**src/rtl/pdmem_pkg.sv**
```systemverilog
// Shared types and default parameters for the pdmem self-clearing memory.
package pdmem_pkg;

  localparam int DEF_DATA_W = 8;
  localparam int DEF_DEPTH  = 64;
  localparam int DEF_SEED   = 1;

  typedef enum logic {
    CLEAR = 1'b0,
    READY = 1'b1
  } pdmem_state_e;

endpackage

```
**src/rtl/pdmem_clr.sv**
```systemverilog
// Clear sequencer: walks every word once after reset and then hands the array over.
//
// state | meaning
// CLEAR | one word per cycle is overwritten; pointer advances from 0 to DEPTH-1
// READY | clear finished; user reads and writes own the array
module pdmem_clr
  import pdmem_pkg::*;
#(
  parameter int DEPTH  = DEF_DEPTH,
  parameter int ADDR_W = $clog2(DEPTH)
) (
  input  logic              clk,
  input  logic              rst,
  output logic              done,
  output logic              clr_we,
  output logic [ADDR_W-1:0] clr_ptr,
  output logic              clr_seed
);

  localparam logic [ADDR_W-1:0] LAST = ADDR_W'(DEPTH - 1);

  pdmem_state_e      state_q, state_d;
  logic [ADDR_W-1:0] ptr_q, ptr_d;

  always_ff @(posedge clk) begin
    if (rst) begin
      state_q <= CLEAR;
      ptr_q   <= '0;
    end else begin
      state_q <= state_d;
      ptr_q   <= ptr_d;
    end
  end

  always_comb begin
    state_d = state_q;
    ptr_d   = ptr_q;
    case (state_q)
      CLEAR: begin
        if (ptr_q == LAST) begin
          state_d = READY;
          ptr_d   = '0;
        end else begin
          ptr_d = ptr_q + ADDR_W'(1);
        end
      end
      READY:   state_d = READY;
      default: state_d = CLEAR;
    endcase
  end

  // rst is synchronous, so a cycle with rst high must not write even though state is CLEAR.
  assign done     = (state_q == READY);
  assign clr_we   = (state_q == CLEAR) && !rst;
  assign clr_ptr  = ptr_q;
  assign clr_seed = (ptr_q <= ADDR_W'(1));

endmodule

```
**src/rtl/pdmem.sv**
```systemverilog
// Single-port-pair memory that self-clears (words 0/1 = SEED) after reset.
// Build option: define PDMEM_FWD_EN so a same-address same-cycle read returns the new write data.
module pdmem
  import pdmem_pkg::*;
#(
  parameter int  DATA_W = DEF_DATA_W,
  parameter int  DEPTH  = DEF_DEPTH,
  parameter int  SEED   = DEF_SEED,
  localparam int ADDR_W = $clog2(DEPTH)
) (
  input  logic              clk,
  input  logic              rst,
  output logic              busy,
  input  logic              wr_en,
  input  logic [ADDR_W-1:0] wr_addr,
  input  logic [DATA_W-1:0] wr_data,
  input  logic              rd_en,
  input  logic [ADDR_W-1:0] rd_addr,
  output logic              rd_valid,
  output logic [DATA_W-1:0] rd_data,
  output logic              rd_err,
  output logic              wr_err
);

  localparam logic [ADDR_W:0]   DEPTH_X = (ADDR_W + 1)'(DEPTH);
  localparam logic [DATA_W-1:0] SEED_W  = DATA_W'(SEED);

  logic [DATA_W-1:0] mem [DEPTH];

  logic              done;
  logic              clr_we;
  logic [ADDR_W-1:0] clr_ptr;
  logic              clr_seed;
  logic              wr_in, rd_in;
  logic              wr_ok, wr_bad, rd_fire;
  logic [DATA_W-1:0] rd_word;

  pdmem_clr #(
    .DEPTH  (DEPTH),
    .ADDR_W (ADDR_W)
  ) u_clr (
    .clk      (clk),
    .rst      (rst),
    .done     (done),
    .clr_we   (clr_we),
    .clr_ptr  (clr_ptr),
    .clr_seed (clr_seed)
  );

  // Zero-extend so the range check also works when DEPTH is not a power of two.
  assign wr_in   = ({1'b0, wr_addr} < DEPTH_X);
  assign rd_in   = ({1'b0, rd_addr} < DEPTH_X);
  assign wr_ok   = done && !rst && wr_en && wr_in;
  assign wr_bad  = done && !rst && wr_en && !wr_in;
  assign rd_fire = done && !rst && rd_en;
  assign busy    = !done;

`ifdef PDMEM_FWD_EN
  assign rd_word = (wr_ok && (wr_addr == rd_addr)) ? wr_data : mem[rd_addr];
`else
  assign rd_word = mem[rd_addr];
`endif

  always_ff @(posedge clk) begin
    if (clr_we) begin
      mem[clr_ptr] <= clr_seed ? SEED_W : '0;
    end else if (wr_ok) begin
      mem[wr_addr] <= wr_data;
    end
  end

  always_ff @(posedge clk) begin
    if (rst) begin
      rd_valid <= 1'b0;
      rd_data  <= '0;
      rd_err   <= 1'b0;
      wr_err   <= 1'b0;
    end else begin
      rd_valid <= rd_fire;
      rd_err   <= rd_fire && !rd_in;
      if (rd_fire) begin
        rd_data <= rd_in ? rd_word : '0;
      end
      if (wr_bad) begin
        wr_err <= 1'b1;
      end
    end
  end

endmodule

```
**config.mk**
```make
export PLATFORM = ihp-sg13g2
export DESIGN_NAME = pdmem
export DESIGN_NICKNAME = d
export VERILOG_FILES = /design/src/rtl/pdmem_pkg.sv /design/src/rtl/pdmem_clr.sv /design/src/rtl/pdmem.sv
export SDC_FILE = /design/constraint.sdc
export NUM_CORES = 1
export LEC_CHECK = 0
export BUFFER_PORTS_ARGS = -buffer_cell sg13g2_buf_2
export CAP_MARGIN = 25
export CELL_PAD_IN_SITES_DETAIL_PLACEMENT = 1
export CELL_PAD_IN_SITES_GLOBAL_PLACEMENT = 1
export CORE_ASPECT_RATIO = 1.25
export CORE_MARGIN = 22
export CORE_UTILIZATION = 45
export CTS_BUF_LIST = sg13g2_buf_2
export DETAILED_ROUTE_END_ITERATION = 16
export GPL_TIMING_DRIVEN = 0
export PLACE_DENSITY_LB_ADDON = 0.12
export SLEW_MARGIN = 5
export SYNTH_ARGS = -nofsm -noshare
export SYNTH_HDL_FRONTEND = slang
export SYNTH_SLANG_ARGS = --single-unit
```
**constraint.sdc**
```tcl
create_clock -name clk -period 2 [get_ports clk]
set_clock_uncertainty 0.1 [all_clocks]
set_input_delay 0 -clock clk [delete_from_list [all_inputs] [get_ports clk]]
set_output_delay 0 -clock clk [all_outputs]
set_load 0.01 [all_outputs]
```
# After elaboration in Yosys (flattened, before gate mapping)

Memories as Yosys holds them, arrays and structs flattened. A register that Yosys moved wholly into a read port is not among the register bits.
Cells that the tools add are included.
Widths: inputs -> output; s select.

Register bits: 8
Memory bits (writable): 512
Input bits: 24
Output and inout bits: 12
Word-level logic and storage cells: 27
Memories kept: 1

$add $sub $neg: 1
$lt $le $gt $ge: 1
Equal/unequal tests: 1
Multiplexer cells: 12
Bitwise gates (word level): 1
Reduce and logical (&&, ||, !) cells: 7

Memory list:

| memory | depth | bits a word | read ports | clocked after memory_dff | write ports | line        | text |
|---|---|---|---|---|---|---|---|
| mem    | 64    | 8           | 1          | 1                        | 1           | pdmem.sv:28 | `logic [DATA_W-1:0] mem [DEPTH];` |

Operator list:

| kind                | number |
|---|---|
| $mux 6              | 2 |
| $mux 1              | 8 |
| $mux 8              | 1 |
| $reduce_or 8->1     | 1 |
| $add 6x1->6 const B | 1 |
| $eq 6x6->1 const B  | 1 |
| $le 6x1->1 const B  | 1 |
| $logic_and 1x1->1   | 4 |
| $logic_not 1->1     | 2 |
| $pmux 1 s2          | 1 |
| $not 1->1           | 1 |

# Logic depth before layout (Yosys ltp)

Gate-level depths: netlist of run 1.

Depth after elaboration: 8
Mapped depth: 11
Gate-level depth less buffers: 6

# By module

From an unflattened synthesis of run 1, not the netlist that was laid out.

Cells, all modules: 1696
Area, all modules: 46407.9 um^2

Modules (own cells, without submodules):

| module    | times used | cells an instance | area an instance (um^2) | sequential area each (um^2) |
|---|---|---|---|---|
| pdmem     | 1          | 1659              | 45781.9                 | 25523.2 |
| pdmem_clr | 1          | 37                | 626.0                   | 342.9 |

# Worst setup path after synthesis of run 1

OpenSTA, ideal clock, no wires.

Path type: register to register
Start: reg u_clr.state_q, in the netlist u_clr.done
End: mem mem[22][1] (netlist name)
Library setup time: 0.122 ns
Arrival: 1.230 ns
Path slack: 0.548 ns
Cell stages (with the launch flop): 12
Buffers on the path: 5
Clock period less this slack: 1.452 ns
Path through: dfrbpq_1 -> buf_8 -> nand3b_1 -> buf_4 -> and2_2 -> a21o_1 -> buf_8 -> nor2_2 -> buf_8 -> nor2b_2 -> buf_8 -> mux2_1

Cells in the longest elaborated chain, start to end: 7

RTL lines:

| item                                           | line            | text |
|---|---|---|
| from (decl)                                    | pdmem_clr.sv:22 | `pdmem_state_e state_q, state_d;` |
| from (signal assigned)                         | pdmem_clr.sv:30 | `state_q <= state_d;` |
| $logic_and 1x1->1                              | pdmem.sv:53     | `assign wr_ok = done && !rst && wr_en && wr_in;` |
| $logic_and 1x1->1                              | -               |  |
| $mux 1                                         | pdmem.sv:67     | `end else if (wr_ok) begin` |
| $mux 1                                         | pdmem.sv:65     | `if (clr_we) begin` |
| $mux 1 (not written as such)                   | pdmem.sv:68     | `mem[wr_addr] <= wr_data;` |
| $reduce_or 8->1 (no line)                      | -               |  |
| $mux 8 (no line), or another cell as far along | -               |  |
| to (decl)                                      | pdmem.sv:28     |  |

Parallel ways exist; a longest one is shown, timed or not.

==> results of run 1 <==
-- critical path: cells and delay by family --
family | cells | cell delay [ns]
multiplexers | 1 | 0.23
buffers and inverters | 7 | 1.95
AND/OR/NAND/NOR | 4 | 0.32
-- how the worst min path moves through the flow --
| stage | start | to | slack (ns) | cells after the start |
|---|---|---|---|---|
| after global routing | rd_addr[5] | rd_data[3] | 0.01 | 5 |
| after floorplan | rd_valid | rd_valid | 0.07 | 0 |
| final | rd_addr[0] | rd_data[4] | 0.08 | 8 |
| after global placement | rd_valid | rd_valid | 0.14 | 1 |
| after detailed placement | rst | u_clr.clr_ptr[2] | 0.13 | 3 |
| after CTS | rst | rd_valid | 0.002 | 5 |
-- metal layers --
metal   share of wire, %  global-route usage [%]  wire length, µm  vias up
Metal4               3.6                  0.5042             4396        8
Metal1                 -                       -                -     8085
Metal5             0.054                       0               67        -
Metal2                54                   30.30            67210     8098
Metal3                42                   18.10            51850      390
-- cells by family after synthesis --
kind of cell	after synthesis	share of synthesized area, %
compound gates	57	1.323
xor+xnor	5	0.1554
mux	692	32.02
buf+inv	212	6.213
flops	528	55.39
other cells	2	0.03108
simple gates	236	4.869
-- layout by cell type, fill, tap and decap left out, drive strengths merged, types with 13 or more instances in the layout --
cell type	n
mux4	120
tiehi	528
o21ai	14
nand2b	19
nor2	25
dlygate4sd3	51
nor2b	16
inv	75
nand3	27
mux2	572
dfrbpq	528
nand2	73
buf	509
nand4	13
and2	38
a22oi	22
-- where the power goes --
| part | switching (mW) | internal [mW] |
|---|---|---|
| logic | 0.587 | 0.552 |
| registers | 0.0308 | 14.3 |
| clock network | 2.87 | 1.86 |
| total | 3.48 | 16.7 |
-- sequential cells by signal (all words and copies together), names as in the netlist --
register,flops
rd_valid,1
rd_data,8
u_clr.clr_ptr,6
mem,512
u_clr.done,1
-- stage by stage --
step / cell area [µm²] / hold slack [ns] / setup TNS [ns] / total power, mW
floorplan: 50530 / 0.06734 / 0 / 15.25
global placement: 50760 / 0.1437 / -0.07882 / 15.52
detailed placement: 51500 / 0.1329 / -118.27 / 15.58
CTS: 54450 / 0.002286 / 0 / 20.10
global route: 54720 / 0.01218 / 0 / 20.74
finish: 54720 / 0.08491 / -0.05209 / 20.19
-- area by class of cell --
type | count | area share, %
sequential | 528 | 47.27
timing repair buffer | 179 | 3.873
clock inverter | 67 | 0.6963
multi-input combinational | 990 | 32.75
clock buffer | 177 | 2.934
buffer | 204 | 5.368
inverter | 8 | 0.07958
tie | 530 | 7.029
-- synth_stat cells (all sizes together) --
master	n
mux2	572
dfrbpq	528
buf	204
mux4	120
nand2	73
and2	38
nand3	27
nor2	25
a22oi	22
nand2b	19
nor2b	16
o21ai	14
nand4	13
a21oi	11
inv	8
nand3b	7
nor3	7
a21o	5
a221oi	5
or2	3
or3	3
xor2	3
and3	2
nor4	2
xnor2	2
and4	1
tiehi	1
tielo	1
-- timing repair --
| item | in CTS | in global routing |
|---|---|---|
| hold buffers | 41 | 10 |
| hold endpoints to repair | 528 | 32 |
| endpoints found under the setup margin | 399 | 340 |
| gates resized for setup | 90 | 25 |
| pin swaps | 0 | 1 |
| setup buffers | 0 | 1 |
==> metrics.csv, run 1 <==
stage;metric;value;unit
clock_tree;clk_latency;0.73;ns
floorplanning;fp-row-count;95;
grt;grt_max_degree;17;
critical_path;crit_path_end_kind;flop;
layout;synthToLayoutAreaGrowth;17.18;%
grt;grt_pass1_wl;169200;µm
routing;drt-initial-drc-count;976;
floorplanning;die_y;404.2;µm
sta;min_period;2.032;ns
power_and_ir_drop;powerDensity;369.0;nW/µm²
critical_path;path_class;input port to flop;
sta;setup_slack;-0.03157;ns
critical_path;endpoint;rd_data[1];
clock_tree;numCtsBuffers;175;
synth;syn-instance-count;1732;
run_status;violations;fanout limit, setup timing;
sta;clock.fmax;492.2;MHz
sta;hold_viol;0;
place;port_buffers;25;
sta;fin_crit_sh;101.6;%
synth;synth_cell_type_count;39;
floorplanning;coreArea;103400;µm²
power_and_ir_drop;peakVddDrop;12820;µV
sta;final-max-slew-violation-count;0;
synth;syn_area_per_cell;26.96;µm²
synth;synth_top_area_share;55.39;%
sta;report.final.setup_viol;2;
sta;slew-limit-headroom;72.60;%
clock_tree;clock-sinks;528;
place;post-place-cells;2387;
layout;seqCellArea;25870;µm²
floorplanning;dieArea;134200;µm²
grt;first_global_vias;17810;
clock_tree;clkTransAtPathRegs;0.06;ns
routing;vias;16580;
critical_path;path_max_fanout;8;
routing;ant_nets;0;
routing;drt-total-wl;123500;µm
sta;drv_fanout;1;
place;globalplace.congestion;0.5026;
critical_path;critical-path-max-stage-delay;0.59;ns
synth;ys_warn_count;1;
grt;grtUsageTotal;11.90;%
synth;synth-seq-area-share;55.39;%
sta;tightestPinTransition;0.6871;ns
power_and_ir_drop;p_leak;3162;nW
sta;rsz0062_at_grt;false;
grt;antenna_found_initial;6;
clock_tree;cts-root-buf;buf_2;
clock_tree;clockBufferDepth;4;
floorplanning;taps;0;
clock_tree;htreeDepth;5;
synth;syn_area;46700;µm²
routing;drt-pass1-iter-count;5;
synth;synth_seq_cells;528;
clock_tree;cts_tree;built;
job;cap_violations;0;
hold_path;hold_path.class;input port to flop;
critical_path;reg2reg_depth;12;
layout;multi_input_area;17920;µm²
floorplanning;start_util;45.15;%
critical_path;crit_top_cell;nand3_1;
place;post-place-ws;-1.547;ns
critical_path;cp_data_arrival_time;2.52;ns
grt;globalRoute.totalOverflow;0;
critical_path;required;2.49;ns
floorplanning;io-pin-count;36;
routing;wl_per_cell;46.04;µm
layout;utilization;52.91;%
routing;via_per_inst;6.180;
synth;synth_top_cell_by_area;dfrbpq_1;
floorplanning;die_x;332.1;µm
place;dpl.hpwl;92540;µm
layout;n_fill_cell;6168;
routing;drcViolationCount;0;
layout;drive_gt1_share;18.64;%
critical_path;worstReg2RegStart;u_clr.done;
layout;fin_nets;2640;
synth;synth_area_leaders;dfrbpq_1 (55%), mux2_1 (22%), mux4_1 (9.8%);
run_status;status;finished, violations left;
critical_path;cp_cell_sequence;buf_2, buf_8, buf_2, buf_8, buf_1, inv_1, mux4_1, nand3_1, nand3_1, nand3_1, dlygate4sd3_1, nand4_1;
layout;diodes;0;
critical_path;cp-start-kind;input port;
layout;final_cells;2683;
critical_path;rrSetupSlack;0.10;ns
critical_path;startpoint;rd_addr[2];
critical_path;rr_endpoint;mem[40][1];
critical_path;critical-path-slowest-cell;inv_1;
(Power assumes the default switching activity.)
==> inputs of run 2 (changes only) <==
- CELL_PAD_IN_SITES_DETAIL_PLACEMENT: 1 -> not set
- CELL_PAD_IN_SITES_GLOBAL_PLACEMENT: 1 -> not set
==> metrics.csv, run 2 (synthesized netlist as in run 1, its figures left out) <==
stage;metric;value;unit;change
routing;metal2_length;63680;µm;was 67210 µm
layout;drive_gt1_share;18.56;%;was 18.64%
clock_tree;cts-root-buf;buf_2;;unchanged
run_status;status;finished, violations left;;unchanged
floorplanning;start_util;45.15;%;unchanged
power_and_ir_drop;peakVddDrop;5020;µV;was 12820 µV
routing;drt-pass1-iter-count;5;;unchanged
sta;fin_setup_tns;-0.0007938;ns;was -0.05209 ns
layout;largest_register_ff_count;512;;unchanged
grt;grtUsageTotal;11.50;%;was 11.90%
floorplanning;coreArea;103400;µm²;unchanged
sta;slew-limit-headroom;74.12;%;was 72.60%
sta;hold_viol;0;;unchanged
power_and_ir_drop;swShare;17.04;%;was 17.26%
floorplanning;taps;0;;unchanged
clock_tree;htreeDepth;5;;unchanged
routing;drcViolationCount;0;;unchanged
hold_path;hold-path-cell-count;8;;unchanged
clock_tree;clockBufferDepth;4;;unchanged
layout;diodes;0;;unchanged
routing;via_per_inst;6.243;;was 6.180
power_and_ir_drop;comb_power_share;5.7;%;was 5.6%
layout;fin_nets;2634;;was 2640
layout;synthToLayoutAreaGrowth;17.02;%;was 17.18%
critical_path;cp_data_arrival_time;2.46;ns;was 2.52 ns
floorplanning;die_y;404.2;µm;unchanged
floorplanning;dieArea;134200;µm²;unchanged
layout;top_register;mem;;unchanged
place;post-place-ws;-1.529;ns;was -1.547 ns
power_and_ir_drop;power_frac_seq;71.1;%;was 70.9%
place;dpl.hpwl;89260;µm;was 92540 µm
grt;grt_max_degree;17;;unchanged
critical_path;cp_cell_sequence;buf_4, dlygate4sd3_1, buf_4, buf_1, and2_1, buf_2, a221oi_1, o21ai_1, dlygate4sd3_1, nand4_1, o21ai_1;;was buf_2, buf_8, buf_2, buf_8, buf_1, inv_1, mux4_1, nand3_1, nand3_1, nand3_1, dlygate4sd3_1, nand4_1
critical_path;crit_family;buffers and inverters;;unchanged
clock_tree;clkTransAtPathRegs;0.07;ns;was 0.06 ns
routing;ant_nets;0;;unchanged
power_and_ir_drop;powerDensity;368.3;nW/µm²;was 369.0 nW/µm²
critical_path;rrSetupSlack;0.06;ns;was 0.10 ns
layout;n_fill_cell;5466;;was 6168
power_and_ir_drop;p_sw;3.429;mW;was 3.484 mW
job;cap_violations;0;;unchanged
clock_tree;clock-sinks;528;;unchanged
routing;routed-wl-metal3;49980;µm;was 51850 µm
grt;antenna_found_initial;1;;was 6
power_and_ir_drop;internal-power;16.69;mW;was 16.70 mW
critical_path;reg2reg_depth;8;;was 12
critical_path;path_max_fanout;8;;unchanged
critical_path;rr_endpoint;rd_data[4];;was mem[40][1]
critical_path;crit_path_end_kind;flop;;unchanged
critical_path;required;2.46;ns;was 2.49 ns
hold_path;hold_path.class;input port to flop;;unchanged
routing;top_layer;Metal5;;unchanged
layout;final_common_cell;mux2_1;;unchanged
power_and_ir_drop;p_clk_share;23.2;%;was 23.4%
place;globalplace.congestion;0.5048;;was 0.5026
sta;fin_crit_sh;100.0;%;was 101.6%
floorplanning;fp-row-count;95;;unchanged
sta;tightestPinTransition;0.6490;ns;was 0.6871 ns
critical_path;critical-path-slowest-cell;dlygate4sd3_1;;was inv_1
routing;vias;16690;;was 16580
sta;min_period;2.001;ns;was 2.032 ns
routing;wl_per_cell;44.65;µm;was 46.04 µm
critical_path;worstReg2RegStart;mem[3][4];;was u_clr.done
sta;setup_slack;-0.0007938;ns;was -0.03157 ns
routing;wl_metal4;5432;µm;was 4396 µm
sta;drv_fanout;1;;unchanged
clock_tree;numCtsBuffers;171;;was 175
power_and_ir_drop;p_leak;3370;nW;was 3162 nW
critical_path;path_class;input port to flop;;unchanged
grt;grt_pass1_wl;163500;µm;was 169200 µm
routing;drt-initial-drc-count;995;;was 976
grt;globalRoute.totalOverflow;0;;unchanged
grt;first_global_vias;17490;;was 17810
sta;final-max-slew-violation-count;0;;unchanged
place;port_buffers;25;;unchanged
layout;layout_common_cells;mux2_1 (572), dfrbpq_1 (528), tiehi (528);;unchanged
clock_tree;cts_tree;built;;unchanged
sta;clock.fmax;499.8;MHz;was 492.2 MHz
floorplanning;die_x;332.1;µm;unchanged
layout;utilization;52.84;%;was 52.91%
critical_path;critPathBufInv;6;;was 7
power_and_ir_drop;power;20.13;mW;was 20.19 mW
run_status;violations;fanout limit, setup timing;;unchanged
sta;report.final.setup_viol;1;;was 2
routing;drt-total-wl;119300;µm;was 123500 µm
hold_path;whs_endpoint;rd_data[5];;was rd_data[4]
floorplanning;io-pin-count;36;;unchanged
critical_path;critical-path-max-stage-delay;0.50;ns;was 0.59 ns
hold_path;hold_path_startpoint;rd_addr[3];;was rd_addr[0]
clock_tree;clk_latency;0.71;ns;was 0.73 ns
critical_path;cp-start-kind;input port;;unchanged
[run 2: what timing repair did]
action | in CTS | in global routing
resized for setup | 86 | 29
setup endpoints to repair | 370 | 282
setup buffers | 0 | 1
gates cloned | 0 | 0
hold buffers | 41 | 8
endpoints found under the hold margin | 528 | 28
[run 2: worst max path at each step]
stage	cells after the start	end	from	slack, ns
6_report	11	rd_data[2]	rd_addr[1]	-0.0008
5_1_grt	12	mem[44][5]	u_clr.done	-0.002
4_1_cts	12	rd_data[6]	rd_addr[2]	-0.002
3_5_place_dp	12	rd_data[6]	rd_addr[2]	-1.53
3_3_place_gp	9	rd_data[7]	rd_addr[2]	0.004
2_1_floorplan	11	mem[22][1]	u_clr.done	0.55
[run 2: power groups by stage]
stage	clock network [mW]	registers (mW)	logic, mW
after CTS	4.61	14.3	1.09
after global placement	0	14.6	0.952
after global routing	5.14	14.3	1.21
after floorplan	0	14.6	0.701
after detailed placement	0	14.6	1.02
final	4.67	14.3	1.14
[run 2: tightest hold or removal path, delay by kind of cell]
| family | cells | cell delay (ns) |
|---|---|---|
| AOI/OAI and AO/OA | 4 | 0.37 |
| buffers and inverters | 2 | 0.26 |
| muxes | 1 | 0.16 |
| and+or+nand+nor | 1 | 0.04 |
[run 2: per-stage QoR]
stage | hold WS [ns] | instance area [µm²] | cells
after floorplan | 0.06734 | 50530 | 2260
after global placement | 0.1452 | 50760 | 2285
after detailed placement | 0.1224 | 51500 | 2387
after CTS | 0.0009366 | 54370 | 2664
after global routing | 0.004493 | 54650 | 2673
final | 0.08546 | 54650 | 2673
[run 2: final cells by class]
class                      instances  area (µm²)  share of cell area (%)
sequential                       528       25870                   47.33
multi-input combinational        990       17930                   32.81
tie                              530        3847                   7.039
buffer                           204        2939                   5.379
timing repair buffer             177        2087                   3.818
clock buffer                     177        1606                   2.938
clock inverter                    59       328.4                  0.6010
inverter                           8       43.55                 0.07969
[run 2: routing by layer]
| layer | GRT usage, % | vias up |
|---|---|---|
| Metal1 | - | 8068 |
| Metal5 | 0.04798 | - |
| Metal2 | 28.99 | 8141 |
| Metal4 | 0.8068 | 21 |
| Metal3 | 17.42 | 457 |
==> inputs of run 3 (changes only) <==
- SETUP_SLACK_MARGIN: not set -> 0.15
==> metrics.csv, run 3 (synthesized netlist as in run 1, its figures left out) <==
stage;metric;value;unit;change
critical_path;crit_family;buffers and inverters;;unchanged
layout;fin_nets;2634;;unchanged
sta;tightestPinTransition;0.5939;ns;was 0.6490 ns
floorplanning;die_y;404.2;µm;unchanged
floorplanning;coreArea;103400;µm²;unchanged
layout;layout_common_cells;mux2_1 (572), dfrbpq_1 (528), tiehi (528);;unchanged
routing;ant_nets;0;;unchanged
critical_path;critical-path-max-stage-delay;0.33;ns;was 0.50 ns
place;place_area;51500;µm²;unchanged
grt;grt_max_degree;17;;unchanged
grt;grt_pass1_wl;163600;µm;was 163500 µm
sta;drv_fanout;1;;unchanged
layout;top_register;mem;;unchanged
place;globalplace.congestion;0.5048;;unchanged
clock_tree;clkTransAtPathRegs;0.07;ns;about the same
hold_path;hold_path.class;input port to flop;;unchanged
power_and_ir_drop;peakVddDrop;5104;µV;was 5020 µV
sta;final-max-slew-violation-count;0;;unchanged
floorplanning;io-pin-count;36;;unchanged
sta;timing.hold.ws;0.07233;ns;was 0.08546 ns
sta;hold_viol;0;;unchanged
layout;seqCellArea;25870;µm²;unchanged
layout;design_area;54890;µm²;was 54650 µm²
run_status;status;finished, violations left;;unchanged
floorplanning;die_x;332.1;µm;unchanged
clock_tree;htreeDepth;5;;unchanged
critical_path;crit_path_end_kind;flop;;unchanged
grt;antenna_found_initial;1;;unchanged
routing;via_per_inst;6.240;;was 6.243
critical_path;path_class;input port to flop;;unchanged
run_status;violations;fanout limit;;was fanout limit, setup timing
grt;globalRoute.totalOverflow;0;;unchanged
layout;utilization;53.08;%;was 52.84%
critical_path;critPathBufInv;8;;was 6
routing;drt-pass1-iter-count;4;;was 5
sta;report.final.setup_viol;0;;was 1
routing;drt-initial-drc-count;1025;;was 995
sta;rsz0062_at_grt;false;;
clock_tree;clk_latency;0.72;ns;was 0.71 ns
sta;clock.fmax;548.9;MHz;was 499.8 MHz
grt;grtUsageTotal;11.51;%;was 11.50%
place;port_buffers;25;;unchanged
sta;fin_crit_sh;91.09;%;was 100.0%
clock_tree;clockBufferDepth;4;;unchanged
layout;drive_gt1_share;19.04;%;was 18.56%
floorplanning;start_util;45.15;%;unchanged
clock_tree;clock-sinks;528;;unchanged
place;dpl.hpwl;89260;µm;unchanged
layout;largest_register_ff_count;512;;unchanged
critical_path;cp-start-kind;input port;;unchanged
power_and_ir_drop;p_leak;3365;nW;was 3370 nW
critical_path;path_max_fanout;8;;unchanged
clock_tree;cts-root-buf;buf_2;;unchanged
floorplanning;fp-row-count;95;;unchanged
power_and_ir_drop;powerDensity;366.7;nW/µm²;was 368.3 nW/µm²
routing;wl_per_cell;44.69;µm;was 44.65 µm
critical_path;critical-path-slowest-cell;buf_1;;was dlygate4sd3_1
layout;multi_input_area;17930;µm²;unchanged
clock_tree;numCtsBuffers;171;;unchanged
layout;n_fill_cell;5445;;was 5466
grt;first_global_vias;17460;;was 17490
routing;vias;16680;;was 16690
floorplanning;taps;0;;unchanged
clock_tree;cts_tree;built;;unchanged
layout;diodes;0;;unchanged
sta;min_period;1.822;ns;was 2.001 ns
critical_path;cp_cell_sequence;buf_4, buf_1, buf_4, buf_1, buf_2, buf_1, buf_2, buf_1, mux2_1, a22oi_1, nand4_1;;was buf_4, dlygate4sd3_1, buf_4, buf_1, and2_1, buf_2, a221oi_1, o21ai_1, dlygate4sd3_1, nand4_1, o21ai_1
critical_path;crit_top_cell;buf_1;;
critical_path;cp_data_arrival_time;2.30;ns;was 2.46 ns
sta;slew-limit-headroom;76.31;%;was 74.12%
routing;drt-total-wl;119500;µm;was 119300 µm
routing;drcViolationCount;0;;unchanged
floorplanning;dieArea;134200;µm²;unchanged
critical_path;required;2.48;ns;was 2.46 ns
layout;synthToLayoutAreaGrowth;17.55;%;was 17.02%
job;cap_violations;0;;unchanged
layout;final_common_cell;mux2_1;;unchanged
## run 3: changes by cell type in the layout (fill, tap and decap cells not counted)
cell           previous run  this run
and2_1                   34        33
dlygate4sd2_1             1         0
buf_16                    1         2
a21oi_2                   5         4
nor2_2                    7         8
buf_4                    80        85
and2_2                    4         5
buf_1                    86        82
dlygate4sd3_1            48        41
buf_2                   280       270
buf_8                    62        78
nor2_1                   18        17
a21oi_1                   6         7
## run 3: worst min-delay path: cells and delay by family
| kind | cells | cell delay [ns] |
|---|---|---|
| AOI/OAI and AO/OA | 4 | 0.37 |
| buffers and inverters | 2 | 0.26 |
| muxes | 1 | 0.16 |
| and+or+nand+nor | 1 | 0.04 |
## run 3: final cells by class
cell class              count  area share (%)
clock inverters            59          0.5983
inverters                   8         0.07933
repair buffers            177           3.963
flip-flops and latches    528           47.12
plain buffers             204           5.642
tie cells                 530           7.007
clock buffers             177           2.925
multi-input cells         990           32.66
## run 3: worst paths after layout
path	cells after the start	end	slack (ns)	from
worst max-delay path	11	rd_data[3]	0.18	rd_addr[3]
worst min-delay path	8	rd_data[5]	0.07	rd_addr[3]
worst max register to register	12	mem[8][6]	0.21	u_clr.done
worst min register to register	1	mem[21][3]	0.22	mem[21][3]
## run 3: through the flow
step                power, mW  setup WS [ns]  setup TNS (ns)  cells
floorplan               15.25         0.5477               0   2260
global placement        15.51       0.003586               0   2285
detailed placement      15.58         -1.529         -109.58   2387
CTS                     20.03        0.08503               0   2660
global route            20.63         0.1439               0   2673
finish                  20.13         0.1783               0   2673
## run 3: repair_timing
item                                    4_1_cts  5_1_grt
setup buffers                                 0        9
hold buffers                                 37        4
endpoints found under the hold margin       528       20
endpoints found under the setup margin      516      441
pin swaps                                     4        6
resized for setup                           136       24
## run 3: routing by layer
layer   wire length [µm]  share of wire (%)  vias up  track usage (%)
Metal1                 -                  -     8074                -
Metal2             63640                 53     8113            28.91
Metal3             49860                 42      472            17.47
Metal4              5676                4.8       20           0.8635
Metal5               290               0.24        -          0.04798
## run 3: power breakdown
group | internal, mW | switching, mW | total [mW]
Combinational | 0.558 | 0.573 | 1.13
Sequential | 14.3 | 0.0304 | 14.3
Clock | 1.84 | 2.83 | 4.68
Total | 16.7 | 3.44 | 20.1
